--- src/rtl/hazard_unit_mc_if.sv ---
// Bundle of hazard-unit inputs from the pipeline and the enables/flushes/selects it drives back.
// The datapath side uses the master modport and the hazard unit uses the slave modport.
interface hazard_unit_mc_if #(
    parameter int REG_AW = 5,
    parameter int CNT_W  = 16
);
    logic [REG_AW-1:0] Rs1D, Rs2D, Rs1E, Rs2E, RdE, RdM, RdW;
    logic              RegWriteM, RegWriteW, ResultSrcE0, PCSrcE;
    logic              MdOpE, MemReqM, DMemReadyM;
    logic [1:0]        ForwardAE, ForwardBE;
    logic              StallF, StallD, StallE, StallM;
    logic              FlushD, FlushE, FlushM, FlushW;
    logic              MdStartE, MdDoneE;
    logic [CNT_W-1:0]  StallCycles;

    modport master (
        output Rs1D, Rs2D, Rs1E, Rs2E, RdE, RdM, RdW,
        output RegWriteM, RegWriteW, ResultSrcE0, PCSrcE, MdOpE, MemReqM, DMemReadyM,
        input  ForwardAE, ForwardBE, StallF, StallD, StallE, StallM,
        input  FlushD, FlushE, FlushM, FlushW, MdStartE, MdDoneE, StallCycles
    );

    modport slave (
        input  Rs1D, Rs2D, Rs1E, Rs2E, RdE, RdM, RdW,
        input  RegWriteM, RegWriteW, ResultSrcE0, PCSrcE, MdOpE, MemReqM, DMemReadyM,
        output ForwardAE, ForwardBE, StallF, StallD, StallE, StallM,
        output FlushD, FlushE, FlushM, FlushW, MdStartE, MdDoneE, StallCycles
    );
endinterface

--- src/rtl/hazard_unit_mc.sv ---
// Hazard unit for the 5-stage RISC-V pipeline: forwarding, load-use, memory wait-state freeze,
// multi-cycle mul/div sequencing and a saturating stall-cycle counter.
module hazard_unit_mc #(
    parameter int REG_AW = 5,
    parameter int MD_LAT = 4,
    parameter int CNT_W  = 16
) (
    input  logic           clk,
    input  logic           rst_n,
    hazard_unit_mc_if.slave hz
);
    localparam int CW = (MD_LAT > 2) ? $clog2(MD_LAT) : 1;
    localparam logic [CW-1:0]     CNT_LOAD = CW'(MD_LAT - 2);
    localparam logic [REG_AW-1:0] REG_X0   = '0;
    localparam logic [CNT_W-1:0]  CNT_MAX  = '1;

    localparam logic [1:0] IDLE = 2'd0;
    localparam logic [1:0] BUSY = 2'd1;
    localparam logic [1:0] DONE = 2'd2;

    logic [1:0]       state_q, state_d;
    logic [CW-1:0]    cnt_q, cnt_d;
    logic [CNT_W-1:0] stall_cycles_q, stall_cycles_d;
    logic             mem_stall, lw_stall, md_stall, md_start;

    function automatic logic [1:0] fwd_sel(
        input logic [REG_AW-1:0] rs,
        input logic [REG_AW-1:0] rd_m,
        input logic              we_m,
        input logic [REG_AW-1:0] rd_w,
        input logic              we_w
    );
        if (we_m && rs != REG_X0 && rs == rd_m)      return 2'b10;
        else if (we_w && rs != REG_X0 && rs == rd_w) return 2'b01;
        else                                         return 2'b00;
    endfunction

    always_comb begin
        mem_stall = hz.MemReqM & ~hz.DMemReadyM;
        lw_stall  = hz.ResultSrcE0 & (hz.RdE != REG_X0) &
                    ((hz.RdE == hz.Rs1D) | (hz.RdE == hz.Rs2D));
        md_stall  = ((state_q == IDLE) & hz.MdOpE) | (state_q == BUSY);
        md_start  = (state_q == IDLE) & hz.MdOpE & ~mem_stall & ~hz.PCSrcE;
    end

    // A memory wait freezes everything up to M and bubbles W; it outranks all other hazards.
    always_comb begin
        hz.ForwardAE = 2'b00;
        hz.ForwardBE = 2'b00;
        hz.StallF    = 1'b0;
        hz.StallD    = 1'b0;
        hz.StallE    = 1'b0;
        hz.StallM    = 1'b0;
        hz.FlushD    = 1'b0;
        hz.FlushE    = 1'b0;
        hz.FlushM    = 1'b0;
        hz.FlushW    = 1'b0;
        hz.MdStartE  = 1'b0;
        hz.MdDoneE   = 1'b0;
        if (!rst_n) begin
            hz.FlushD = 1'b1;
            hz.FlushE = 1'b1;
        end else begin
            hz.ForwardAE = fwd_sel(hz.Rs1E, hz.RdM, hz.RegWriteM, hz.RdW, hz.RegWriteW);
            hz.ForwardBE = fwd_sel(hz.Rs2E, hz.RdM, hz.RegWriteM, hz.RdW, hz.RegWriteW);
            hz.MdStartE  = md_start;
            hz.MdDoneE   = (state_q == DONE);
            if (mem_stall) begin
                hz.StallF = 1'b1;
                hz.StallD = 1'b1;
                hz.StallE = 1'b1;
                hz.StallM = 1'b1;
                hz.FlushW = 1'b1;
            end else if (hz.PCSrcE) begin
                hz.FlushD = 1'b1;
                hz.FlushE = 1'b1;
            end else if (md_stall) begin
                hz.StallF = 1'b1;
                hz.StallD = 1'b1;
                hz.StallE = 1'b1;
                hz.FlushM = 1'b1;
            end else if (lw_stall) begin
                hz.StallF = 1'b1;
                hz.StallD = 1'b1;
                hz.FlushE = 1'b1;
            end
        end
    end

    // BUSY counts down regardless of memory waits; DONE is held until the freeze lifts.
    always_comb begin
        state_d        = state_q;
        cnt_d          = cnt_q;
        stall_cycles_d = stall_cycles_q;
        case (state_q)
            IDLE: begin
                if (md_start) begin
                    state_d = BUSY;
                    cnt_d   = CNT_LOAD;
                end
            end
            BUSY: begin
                if (cnt_q == '0) state_d = DONE;
                else             cnt_d   = cnt_q - CW'(1);
            end
            DONE: begin
                if (!mem_stall) state_d = IDLE;
            end
            default: state_d = IDLE;
        endcase
        if (hz.StallF && stall_cycles_q != CNT_MAX)
            stall_cycles_d = stall_cycles_q + CNT_W'(1);
    end

    always_ff @(posedge clk) begin
        if (!rst_n) begin
            state_q        <= IDLE;
            cnt_q          <= '0;
            stall_cycles_q <= '0;
        end else begin
            state_q        <= state_d;
            cnt_q          <= cnt_d;
            stall_cycles_q <= stall_cycles_d;
        end
    end

    assign hz.StallCycles = stall_cycles_q;
endmodule

--- src/flat_wrapper.sv ---
// flat-port wrapper written by rule: the top's interface ports become plain ports
module hazard_unit_mc_flat 
#(
    parameter int REG_AW = 5,
    parameter int MD_LAT = 4,
    parameter int CNT_W  = 16
)
  (clk, rst_n, hz_Rs1D, hz_Rs2D, hz_Rs1E, hz_Rs2E, hz_RdE, hz_RdM, hz_RdW, hz_RegWriteM, hz_RegWriteW, hz_ResultSrcE0, hz_PCSrcE, hz_MdOpE, hz_MemReqM, hz_DMemReadyM, hz_ForwardAE, hz_ForwardBE, hz_StallF, hz_StallD, hz_StallE, hz_StallM, hz_FlushD, hz_FlushE, hz_FlushM, hz_FlushW, hz_MdStartE, hz_MdDoneE, hz_StallCycles);
  hazard_unit_mc_if #(.REG_AW(REG_AW), .CNT_W(CNT_W)) hz_i ();
  input  logic clk;
  input  logic rst_n;
  input wire logic [$bits(hz_i.Rs1D)-1:0] hz_Rs1D;
  input wire logic [$bits(hz_i.Rs2D)-1:0] hz_Rs2D;
  input wire logic [$bits(hz_i.Rs1E)-1:0] hz_Rs1E;
  input wire logic [$bits(hz_i.Rs2E)-1:0] hz_Rs2E;
  input wire logic [$bits(hz_i.RdE)-1:0] hz_RdE;
  input wire logic [$bits(hz_i.RdM)-1:0] hz_RdM;
  input wire logic [$bits(hz_i.RdW)-1:0] hz_RdW;
  input wire logic [$bits(hz_i.RegWriteM)-1:0] hz_RegWriteM;
  input wire logic [$bits(hz_i.RegWriteW)-1:0] hz_RegWriteW;
  input wire logic [$bits(hz_i.ResultSrcE0)-1:0] hz_ResultSrcE0;
  input wire logic [$bits(hz_i.PCSrcE)-1:0] hz_PCSrcE;
  input wire logic [$bits(hz_i.MdOpE)-1:0] hz_MdOpE;
  input wire logic [$bits(hz_i.MemReqM)-1:0] hz_MemReqM;
  input wire logic [$bits(hz_i.DMemReadyM)-1:0] hz_DMemReadyM;
  output wire logic [$bits(hz_i.ForwardAE)-1:0] hz_ForwardAE;
  output wire logic [$bits(hz_i.ForwardBE)-1:0] hz_ForwardBE;
  output wire logic [$bits(hz_i.StallF)-1:0] hz_StallF;
  output wire logic [$bits(hz_i.StallD)-1:0] hz_StallD;
  output wire logic [$bits(hz_i.StallE)-1:0] hz_StallE;
  output wire logic [$bits(hz_i.StallM)-1:0] hz_StallM;
  output wire logic [$bits(hz_i.FlushD)-1:0] hz_FlushD;
  output wire logic [$bits(hz_i.FlushE)-1:0] hz_FlushE;
  output wire logic [$bits(hz_i.FlushM)-1:0] hz_FlushM;
  output wire logic [$bits(hz_i.FlushW)-1:0] hz_FlushW;
  output wire logic [$bits(hz_i.MdStartE)-1:0] hz_MdStartE;
  output wire logic [$bits(hz_i.MdDoneE)-1:0] hz_MdDoneE;
  output wire logic [$bits(hz_i.StallCycles)-1:0] hz_StallCycles;
  assign hz_i.Rs1D = hz_Rs1D;
  assign hz_i.Rs2D = hz_Rs2D;
  assign hz_i.Rs1E = hz_Rs1E;
  assign hz_i.Rs2E = hz_Rs2E;
  assign hz_i.RdE = hz_RdE;
  assign hz_i.RdM = hz_RdM;
  assign hz_i.RdW = hz_RdW;
  assign hz_i.RegWriteM = hz_RegWriteM;
  assign hz_i.RegWriteW = hz_RegWriteW;
  assign hz_i.ResultSrcE0 = hz_ResultSrcE0;
  assign hz_i.PCSrcE = hz_PCSrcE;
  assign hz_i.MdOpE = hz_MdOpE;
  assign hz_i.MemReqM = hz_MemReqM;
  assign hz_i.DMemReadyM = hz_DMemReadyM;
  assign hz_ForwardAE = hz_i.ForwardAE;
  assign hz_ForwardBE = hz_i.ForwardBE;
  assign hz_StallF = hz_i.StallF;
  assign hz_StallD = hz_i.StallD;
  assign hz_StallE = hz_i.StallE;
  assign hz_StallM = hz_i.StallM;
  assign hz_FlushD = hz_i.FlushD;
  assign hz_FlushE = hz_i.FlushE;
  assign hz_FlushM = hz_i.FlushM;
  assign hz_FlushW = hz_i.FlushW;
  assign hz_MdStartE = hz_i.MdStartE;
  assign hz_MdDoneE = hz_i.MdDoneE;
  assign hz_StallCycles = hz_i.StallCycles;
  hazard_unit_mc #(.REG_AW(REG_AW), .MD_LAT(MD_LAT), .CNT_W(CNT_W)) u_core (.clk(clk), .rst_n(rst_n), .hz(hz_i));
endmodule
--- config.mk ---
export PLATFORM = asap7
export DESIGN_NAME = hazard_unit_mc_flat
export DESIGN_NICKNAME = d
export VERILOG_FILES = /design/src/rtl/hazard_unit_mc_if.sv /design/src/rtl/hazard_unit_mc.sv /design/src/flat_wrapper.sv
export SDC_FILE = /design/constraint.sdc
export NUM_CORES = 1
export LEC_CHECK = 0
export BUFFER_PORTS_ARGS = -buffer_cell BUFx2_ASAP7_75t_R
export CAP_MARGIN = 10
export CORE_ASPECT_RATIO = 1.25
export CORE_UTILIZATION = 45
export CORNER = WC
export DETAILED_ROUTE_END_ITERATION = 8
export PLACE_DENSITY = 0.88
export SLEW_MARGIN = 20
export SYNTH_ARGS = -nofsm -noshare
export SYNTH_HDL_FRONTEND = slang
export SYNTH_SLANG_ARGS = --single-unit
--- constraint.sdc ---
# times in ps, capacitances in fF
create_clock -name clk -period 470 [get_ports clk]
set_input_delay 47 -clock clk [delete_from_list [all_inputs] [get_ports clk]]
set_output_delay 47 -clock clk [all_outputs]
set_load 1 [all_outputs]
Word level (Yosys, flattened, before mapping) --
Index checks and enable logic that the tools add are counted.
Cells by class: bitwise gates (word level) 11, eq/ne operators 13, $add $sub $neg 2, mux-type cells 35, reduce and logical (&&, ||, !) cells 17
Operators by type and width (count):
- 5-bit == test | 6
- 1-bit 2-to-1 mux | 24
- 2-bit 2-to-1 mux | 9
- 16-bit by 1-bit adder with 16-bit output (second input constant) | 1
- 16-bit inequality test (second input constant) | 1
- 5-bit nonzero test | 3
- 1-bit logical AND | 9
- 1-bit bitwise AND | 6
- 2-bit inequality test (second input constant) | 3
- 2-bit case mux with 3 select lines | 1
- 3-bit AND reduction | 2
- 2-bit logical NOT | 2
- 2-bit case mux with 2 select lines | 1
- 1-bit inverter | 3
- 2-bit by 1-bit == test with 1-bit output (second input constant) | 1
- 2-bit == test (second input constant) | 1
- 2-bit by 1-bit inequality test with 1-bit output (second input constant) | 1
- 1-bit OR | 2
- 2-bit nonzero test | 1
- 2-bit by 1-bit subtractor with 2-bit output (second input constant) | 1
Word-level totals: input port bits 44, bits in registers 20, output and inout bits 30

Longest topological paths before layout --
Gate-level depths: netlist of run 1.
word-level depth 9, depth in mapped cells 8, gate-level depth less buffers 6

Worst setup path before layout of run 1 --
OpenSTA, ideal clock, no wires.
path kind register to register, start register u_core.stall_cycles_q[3], in the netlist u_core.hz.StallCycles[3], end register u_core.stall_cycles_q[8], in the netlist u_core.hz.StallCycles[8], arrival 493.3 ps, cell stages (with the launch flop) 8, setup slack -31.3 ps, period minus slack after synthesis 501.3 ps, cells stage by stage DFFHQNx1 OR4x1 OR5x1 OR3x1 OA21x2 AO21x1 OA211x2 BUFx6f
Between the ends: longest elaborated chain between the ends 2, elaborated cells between the ends (all ways) 3, those cells by class 1 x add/sub; 1 x eq/ne; 1 x reduce/logical
RTL lines:
- start, declared | RTL line hazard_unit_mc.sv:23 | logic [CNT_W-1:0] stall_cycles_q, stall_cycles_d;
- start signal, assigned | RTL line hazard_unit_mc.sv:123 | stall_cycles_q <= stall_cycles_d;
- branches (longest 2 deep; another with 16-bit by 1-bit adder with 16-bit output)
Parallel ways; which one is timed is not known. A chain may end at the register's enable or synchronous reset.

Worst setup path after layout of run 1 --
start register u_core.stall_cycles_q[6], in the netlist u_core.hz.StallCycles[6], end register u_core.stall_cycles_q[0], in the netlist u_core.hz.StallCycles[0]
Between the ends: longest elaborated chain between the ends 2
RTL lines:
- 16-bit inequality test | RTL line hazard_unit_mc.sv:111 | if (hz.StallF && stall_cycles_q != CNT_MAX)
- 1-bit logical AND | RTL line hazard_unit_mc.sv:111
No other way between the ends.

==> results of run 1 <==
## flip-flops by register name, summed over array words and instances (netlist names)
signal	flops
u_core.hz.StallCycles	16
u_core.cnt_q	2
u_core.state_q	2
## final cells by class
cell class | count | area, sq um
Inverter | 30 | 1.31
Multi-Input combinational cell | 129 | 14.9
Sequential cell | 20 | 5.83
Clock inverter | 1 | 0.0729
Tap cell | 58 | 1.69
Clock buffer | 3 | 0.219
Fill cell | 284 | 19.2
Timing Repair Buffer | 85 | 6.20
## report_power, final
| part | switching, uW | internal, uW |
|---|---|---|
| combinational | 11.0 | 16.2 |
| sequential | 0.557 | 40.3 |
| clock | 12.8 | 5.91 |
| total | 24.3 | 62.4 |
## worst paths after layout
kind,startpoint,endpoint,cells after the start
max,u_core.hz.StallCycles[6],u_core.hz.StallCycles[0],6
min,rst_n,u_core.state_q[0],2
max reg2reg,u_core.hz.StallCycles[6],u_core.hz.StallCycles[0],6
min reg2reg,u_core.hz.StallCycles[15],u_core.hz.StallCycles[15],1
## metal layers
layer / routed length (um) / share of wire (%)
M4: 76 / 15
M5: 30 / 5.8
M6: 0 / 0
M3: 254 / 49
M2: 155 / 30
M7: 0 / 0
## per-stage QoR
step | hold WS (ps) | power, uW | TNS, ps | cell area [sq um]
3_3_place_gp | 84.2 | 69.3 | 0 | 29.8
5_1_grt | 20.7 | 89.5 | 0 | 30.3
3_5_place_dp | 86.2 | 69.7 | 0 | 29.8
2_1_floorplan | 80.7 | 60.5 | -111 | 22.9
4_1_cts | 23.4 | 86.6 | 0 | 30.1
6_report | 22.7 | 87.1 | 0 | 30.3
## worst max-delay path, delay by kind of cell (launching register included)
kind            cells  cell delay, ps
simple gates        4             230
flops               1              92
compound gates      1              58
xor+xnor            1              54
## timing repair
action	CTS	global route
setup buffers	0	2
resized for setup	0	1
setup endpoints to repair	0	3
## logic make-up after synthesis
kind of cell	after synthesis	synth area share [%]
compound gates	38	18.4
xor+xnor	30	21.0
buf+inv	39	9.55
flops	20	25.5
simple gates	61	25.6
## layout by cell type, fill, tap and decap left out, types with 2 or more instances in the layout
cell type	netlist	layout
OR2x2	2	2
OAI21x1	3	3
XNOR2x2	30	30
OA21x2	11	11
OR3x1	7	7
AND5x1	6	6
BUFx2	6	88
AND2x2	6	6
AND3x1	11	11
OR5x1	4	4
OA211x2	6	6
AO21x1	8	8
AOI21x1	7	7
NOR2x1	6	5
INVx1	30	30
NAND2x1	3	3
AND4x1	8	8
AOI211x1	3	3
OR4x1	8	8
DFFHQNx1	20	20
==> out/qor.yml, run 1 <==
status:
  status: "completed"
synth:
  synthArstFlopShare_pct: 0
  syn_area_sq_um: 22.9
  yosysWarnings: 1
  synthFlopType: "DFFHQNx1"
  synth_commonest_cells: "INVx1, XNOR2x2, DFFHQNx1"
  ys_seq_elements: 20
  syn_nets: 232
  seq_area_frac_synth_pct: 25.5
  synth.distinct_cells: 21
  synth_cells: 188
  syn_avg_cell_area_sq_um: 0.122
  post-synth-top-area-cell: "DFFHQNx1"
  synth_top_area_share_pct: 25.5
  synth_area_leaders: "DFFHQNx1, XNOR2x2, INVx1"
timing:
  max_slew_margin_pct: 60.0
  rsz0062_at_grt: "no"
  finalCritPeriodShare_pct: 97.0
  report.final.slew_viol_count: 0
  max_freq_mhz: 2190
  fin_crit_ps: 456
  setup_viol: 0
  hold_violations: 0
  setup_ws_ps: 14.2
  worst_pin_slew_ps: 128
  skew_ps: 8.73
global_route:
  grt_util_m2_pct: 13.3
  first_global_vias: 2060
  grt_pass1_wl_um: 864
  overflow: 0
  grt_max_degree: 16
  grt.busiest_layer: "M3"
  grtUsageTotal_pct: 8.00
  grtUsagem4_pct: 5.54
  use_m3_pct: 17.1
floorplan:
  io_pins: 74
  coreArea_sq_um: 49.5
  rows: 29
  dieArea_sq_um: 83.6
  die-height_um: 9.98
  die_w_um: 8.38
  start_util_pct: 46.3
critical_path:
  cpPeakStageDelay_ps: 92
  path_cells: "OR4x1 -> OR5x1 -> OR3x1 -> OA21x2 -> XNOR2x2 -> AND2x2"
  startpoint_type: "register"
  crit_type: "register to register"
  crit_arrival_ps: 506
  critical_path.slowest_cell: "DFFHQNx1"
  rrSetupSlack_ps: 14
  critPathMaxFanout: 14
  worstPathRequired_ps: 520
  crit_path_end_kind: "register"
place:
  io_buffers: 73
  gp_congestion: 0.605
  hpwl_um: 461
  dp_cells: 320
  place_worst_setup_slack_ps: 20.3
routing:
  wl_um: 518
  vias: 1950
  drc_errors: 0
  wl_per_cell_um: 1.59
  drtIter0Drc: 34
  vias_per_cell: 5.98
  postRouteAntennaNets: 0
  dr.pass1.iters: 3
layout:
  n_antenna_cell: 0
  fin_util_pct: 61.2
  final_cells: 326
  drive_above_1_share_pct: 54.1
  area_delta_synth_final_pct: 32.1
  nNetsFinal: 313
clock_network:
  cts_buffers: 3
  root_buffer: "BUFx2"
  cts_tree: "done"
  clk_pin_slew_ps: 59
  cts_sinks: 20
  clock_path_buffers: 2
  clk_latency_ps: 72
  h-tree-depth: 1
  postCtsHoldBufs: 0
power_and_ir_drop:
  leakagePower_uw: 0.378
  power_density_nw_per_um2: 2880
  vdd_drop_max_uv: 953
hold_path:
  hp-class: "input pin to register"
run:
  cap_viol_max_count: 0
No activity file was read; power rests on OpenSTA's default activity.
==> run 2: changes to the inputs <==
Settings changed: CORE_UTILIZATION 45 to 30, PLACE_DENSITY 0.88 to 0.67, SLEW_MARGIN 20 to default.
==> out/qor.yml, run 2 (same netlist as run 1, synthesis figures left out) <==
critical_path:
  critPathMaxFanout: 15
  startpoint_type: "register"
  crit_path_end_kind: "register"
  cp-startpoint: "u_core.hz.StallCycles[7]"
  worstPathRequired_ps: 539
  crit_arrival_ps: 524
  crit_type: "register to register"
  worstReg2RegStart: "u_core.hz.StallCycles[7]"
power_and_ir_drop:
  power_density_nw_per_um2: 2840
  leakagePower_uw: 0.377
  vdd_drop_max_uv: 788
global_route:
  grt.busiest_layer: "M3"
  overflow: 0
  grt_max_degree: 20
  first_global_vias: 1995
  grt_pass1_wl_um: 839
  grtUsageTotal_pct: 5.61
  use_m3_pct: 11.3
  grtUsagem4_pct: 4.49
  grt_util_m2_pct: 10.2
timing:
  finalCritPeriodShare_pct: 96.8
  report.final.slew_viol_count: 0
  max_freq_mhz: 2200
  max_slew_margin_pct: 63.2
  setup_ws_ps: 15.1
  worst_pin_slew_ps: 118
  timing.hold.ws_ps: 50.5
  rsz0062_at_grt: "no"
  hold_violations: 0
  setup_viol: 0
  setup_tns_ps: 0
  skew_ps: 8.55
  fin_crit_ps: 455
hold_path:
  worstHoldStart: "rst_n"
  hp-class: "input pin to register"
clock_network:
  cts_tree: "done"
  clock_path_buffers: 2
  clk_latency_ps: 72
  cts_buffers: 3
  h-tree-depth: 1
  cts_setup_buffers: 0
  root_buffer: "BUFx2"
  postCtsHoldBufs: 0
  ctsResizeCount: 0
  cts_sinks: 20
  clk_pin_slew_ps: 60
routing:
  postRouteAntennaNets: 0
  dr.pass1.iters: 2
  drc_errors: 0
  vias_per_cell: 5.74
  wl_um: 529
  drtIter0Drc: 15
  vias: 1939
  wl_per_cell_um: 1.57
place:
  place_area_sq_um: 30.3
  gp_congestion: 0.578
  hpwl_um: 462
  place_worst_setup_slack_ps: 21.1
  io_buffers: 73
  dp_cells: 334
layout:
  n_antenna_cell: 0
  final_common_cell: "BUFx2"
  final_cell_mix: "BUFx2, INVx1, XNOR2x2"
  final_cells: 338
  area_delta_synth_final_pct: 33.4
  final_area_sq_um: 30.6
  drive_above_1_share_pct: 53.7
  nNetsFinal: 313
  largest_reg_flops: 16
floorplan:
  io_pins: 74
  start_util_pct: 31.2
  die-height_um: 11.8
  die_w_um: 9.82
  dieArea_sq_um: 116
  coreArea_sq_um: 73.5
  rows: 35
status:
  status: "completed"
run:
  cap_viol_max_count: 0
## run 2: changes by cell type in the layout (fill, tap and decap cells not counted)
cell and change:
NOR2x1 +1, NOR2x2 -1
## run 2: worst paths after layout
| kind | to | slack (ps) | depth (start not counted) |
|---|---|---|---|
| hold reg to reg | u_core.hz.StallCycles[15] | 84 | 1 |
| hold / removal | u_core.cnt_q[0] | 50 | 3 |
| setup reg to reg | u_core.hz.StallCycles[1] | 15 | 6 |
| setup / recovery | u_core.hz.StallCycles[1] | 15 | 6 |
## run 2: worst max-delay path, stage by stage (launching register included)
cell and delay, ps:
DFFHQNx1 92, OR4x1 67, OR5x1 81, OR3x1 56
OA21x2 60, AO21x1 43, OA211x2 52
## run 2: per-layer routing
metal | wire length [um] | share of wire (%)
M6 | 0 | 0
M3 | 243 | 46
M2 | 180 | 34
M7 | 0 | 0
M5 | 24 | 4.5
M4 | 80 | 15
## run 2: layout make-up
type | instances | area, sq um
inverter | 30 | 1.31
clock buffer | 3 | 0.219
multi-input combinational | 129 | 14.9
fill | 397 | 42.9
timing repair buffer | 85 | 6.20
tap | 70 | 2.04
sequential | 20 | 5.83
clock inverter | 1 | 0.0729
## run 2: report_power, final
part,switching [uW],internal [uW]
clock,13.0,5.91
combinational,10.7,16.0
sequential,0.564,40.3
## run 2: metrics by stage
stage | power [uW] | utilization [%]
6_report | 86.9 | 41.6
5_1_grt | 89.6 | 41.6
3_5_place_dp | 69.8 | 41.2
3_3_place_gp | 69.6 | 41.2
2_1_floorplan | 60.5 | -
4_1_cts | 87.3 | 41.6
==> run 3: changes to the inputs <==
Settings changed: CORE_MARGIN from default to 2.5, CORE_UTILIZATION 30 to 45, PLACE_DENSITY 0.67 to 0.88, SKIP_CTS_REPAIR_TIMING from default to 1.
==> out/qor.yml, run 3 (same netlist as run 1, synthesis figures left out) <==
clock_network:
  cts_tree: "done"
  clk_pin_slew_ps: 51
  clk_latency_ps: 68
  cts_buffers: 3
  root_buffer: "BUFx2"
  h-tree-depth: 1
  clock_path_buffers: 2
  cts_sinks: 20
critical_path:
  path_delay_family: "simple AND/OR/NAND/NOR gates"
  startpoint_type: "register"
  crit_path_end_kind: "register"
  path_cells: "OR4x1 -> OR5x1 -> OR3x1 -> OA21x2 -> XNOR2x2 -> AND2x2"
  rrSetupSlack_ps: 13
  critical_path.slowest_cell: "DFFHQNx1"
  ff2ff_path_depth: 6
  worstPathRequired_ps: 520
  cpPeakStageDelay_ps: 89
  worstReg2RegEnd: "u_core.hz.StallCycles[0]"
  crit_arrival_ps: 507
  critical_path_buf_inv_count: 0
  crit_type: "register to register"
  worstReg2RegStart: "u_core.hz.StallCycles[7]"
  critPathMaxFanout: 15
place:
  dp_cells: 318
  io_buffers: 73
  gp_congestion: 0.557
  hpwl_um: 556
routing:
  postRouteAntennaNets: 0
  wirelength_m2_um: 185
  dr.pass1.iters: 4
  drtIter0Drc: 29
  wl_per_cell_um: 1.91
  vias: 1920
  route.m3.wl_um: 255
  vias_per_cell: 5.98
  drc_errors: 0
  wl_m4_um: 153
  wl_um: 612
layout:
  area_delta_synth_final_pct: 30.7
  drive_above_1_share_pct: 53.2
  final_cells: 321
  n_antenna_cell: 0
  final_cell_mix: "BUFx2, INVx1, XNOR2x2"
  nNetsFinal: 311
  largest_reg_flops: 16
  final_common_cell: "BUFx2"
hold_path:
  min_path_cells: 2
  min_to: "u_core.hz.StallCycles[14]"
  worstHoldStart: "rst_n"
  hp-class: "input pin to register"
floorplan:
  die-height_um: 13.0
  dieArea_sq_um: 148
  coreArea_sq_um: 47.8
  die_w_um: 11.4
  start_util_pct: 48.0
  io_pins: 74
  rows: 28
status:
  status: "completed"
timing:
  finalCritPeriodShare_pct: 97.3
  max_freq_mhz: 2190
  max_slew_margin_pct: 58.5
  worst_pin_slew_ps: 133
  skew_ps: 5.38
  fin_crit_ps: 457
  setup_tns_ps: 0
  setup_viol: 0
  rsz0062_at_grt: "no"
  report.final.slew_viol_count: 0
  hold_violations: 0
global_route:
  grtUsageTotal_pct: 4.91
  overflow: 0
  grt_max_degree: 17
  grt_pass1_wl_um: 905
  first_global_vias: 1891
power_and_ir_drop:
  leakagePower_uw: 0.374
  power_density_nw_per_um2: 2830
  vdd_drop_max_uv: 872
run:
  cap_viol_max_count: 0
==> run 3: cell count changes in the layout (fill, tap and decap cells not counted), sizes merged <==
cell  delta
BUF      -2
INV      -1
==> run 3: metal layers <==
metal | GRT usage [%] | share of wire (%)
M7 | 0 | 0
M3 | 9.19 | 42
M2 | 7.37 | 30
M4 | 6.74 | 25
M5 | 1.14 | 2.8
M6 | 0 | 0
==> run 3: stage by stage <==
step / area, sq um / setup WS [ps] / utilization, % / hold WS, ps / power, uW
final: 29.9 / 12.6 / 62.7 / 24.2 / 84.6
after global placement: 29.7 / 25.5 / 62.2 / 83.0 / 69.4
after global routing: 29.9 / 3.42 / 62.7 / 23.8 / 86.8
after CTS: 29.9 / 12.9 / 62.7 / 23.9 / 84.8
after floorplan: 22.9 / -20.0 / - / 80.7 / 60.5
after detailed placement: 29.7 / 20.8 / 62.2 / 84.9 / 69.7
==> run 3: final cells by class <==
class,instances,area (sq um)
clock buffer,3,0.219
fill,264,17.8
inverter,30,1.31
multi-input combinational,129,14.9
sequential,20,5.83
tap,56,1.63
timing repair buffer,83,6.05
==> run 3: worst max path at each step <==
stage                              from                        to  cells past startpoint
2_1_floorplan  u_core.hz.StallCycles[3]  u_core.hz.StallCycles[8]                      7
3_3_place_gp   u_core.hz.StallCycles[7]  u_core.hz.StallCycles[0]                      6
3_5_place_dp   u_core.hz.StallCycles[7]  u_core.hz.StallCycles[0]                      6
4_1_cts        u_core.hz.StallCycles[7]  u_core.hz.StallCycles[0]                      6
5_1_grt        u_core.hz.StallCycles[7]  u_core.hz.StallCycles[0]                      6
6_report       u_core.hz.StallCycles[7]  u_core.hz.StallCycles[0]                      6
==> run 3: power by group <==
group	total, uW	switching, uW	internal [uW]	leakage [uW]
Combinational	27.0	10.8	15.9	0.320
Clock	16.8	11.6	5.18	0.00283
Sequential	40.8	0.545	40.2	0.0508
Total	84.6	22.9	61.3	0.374
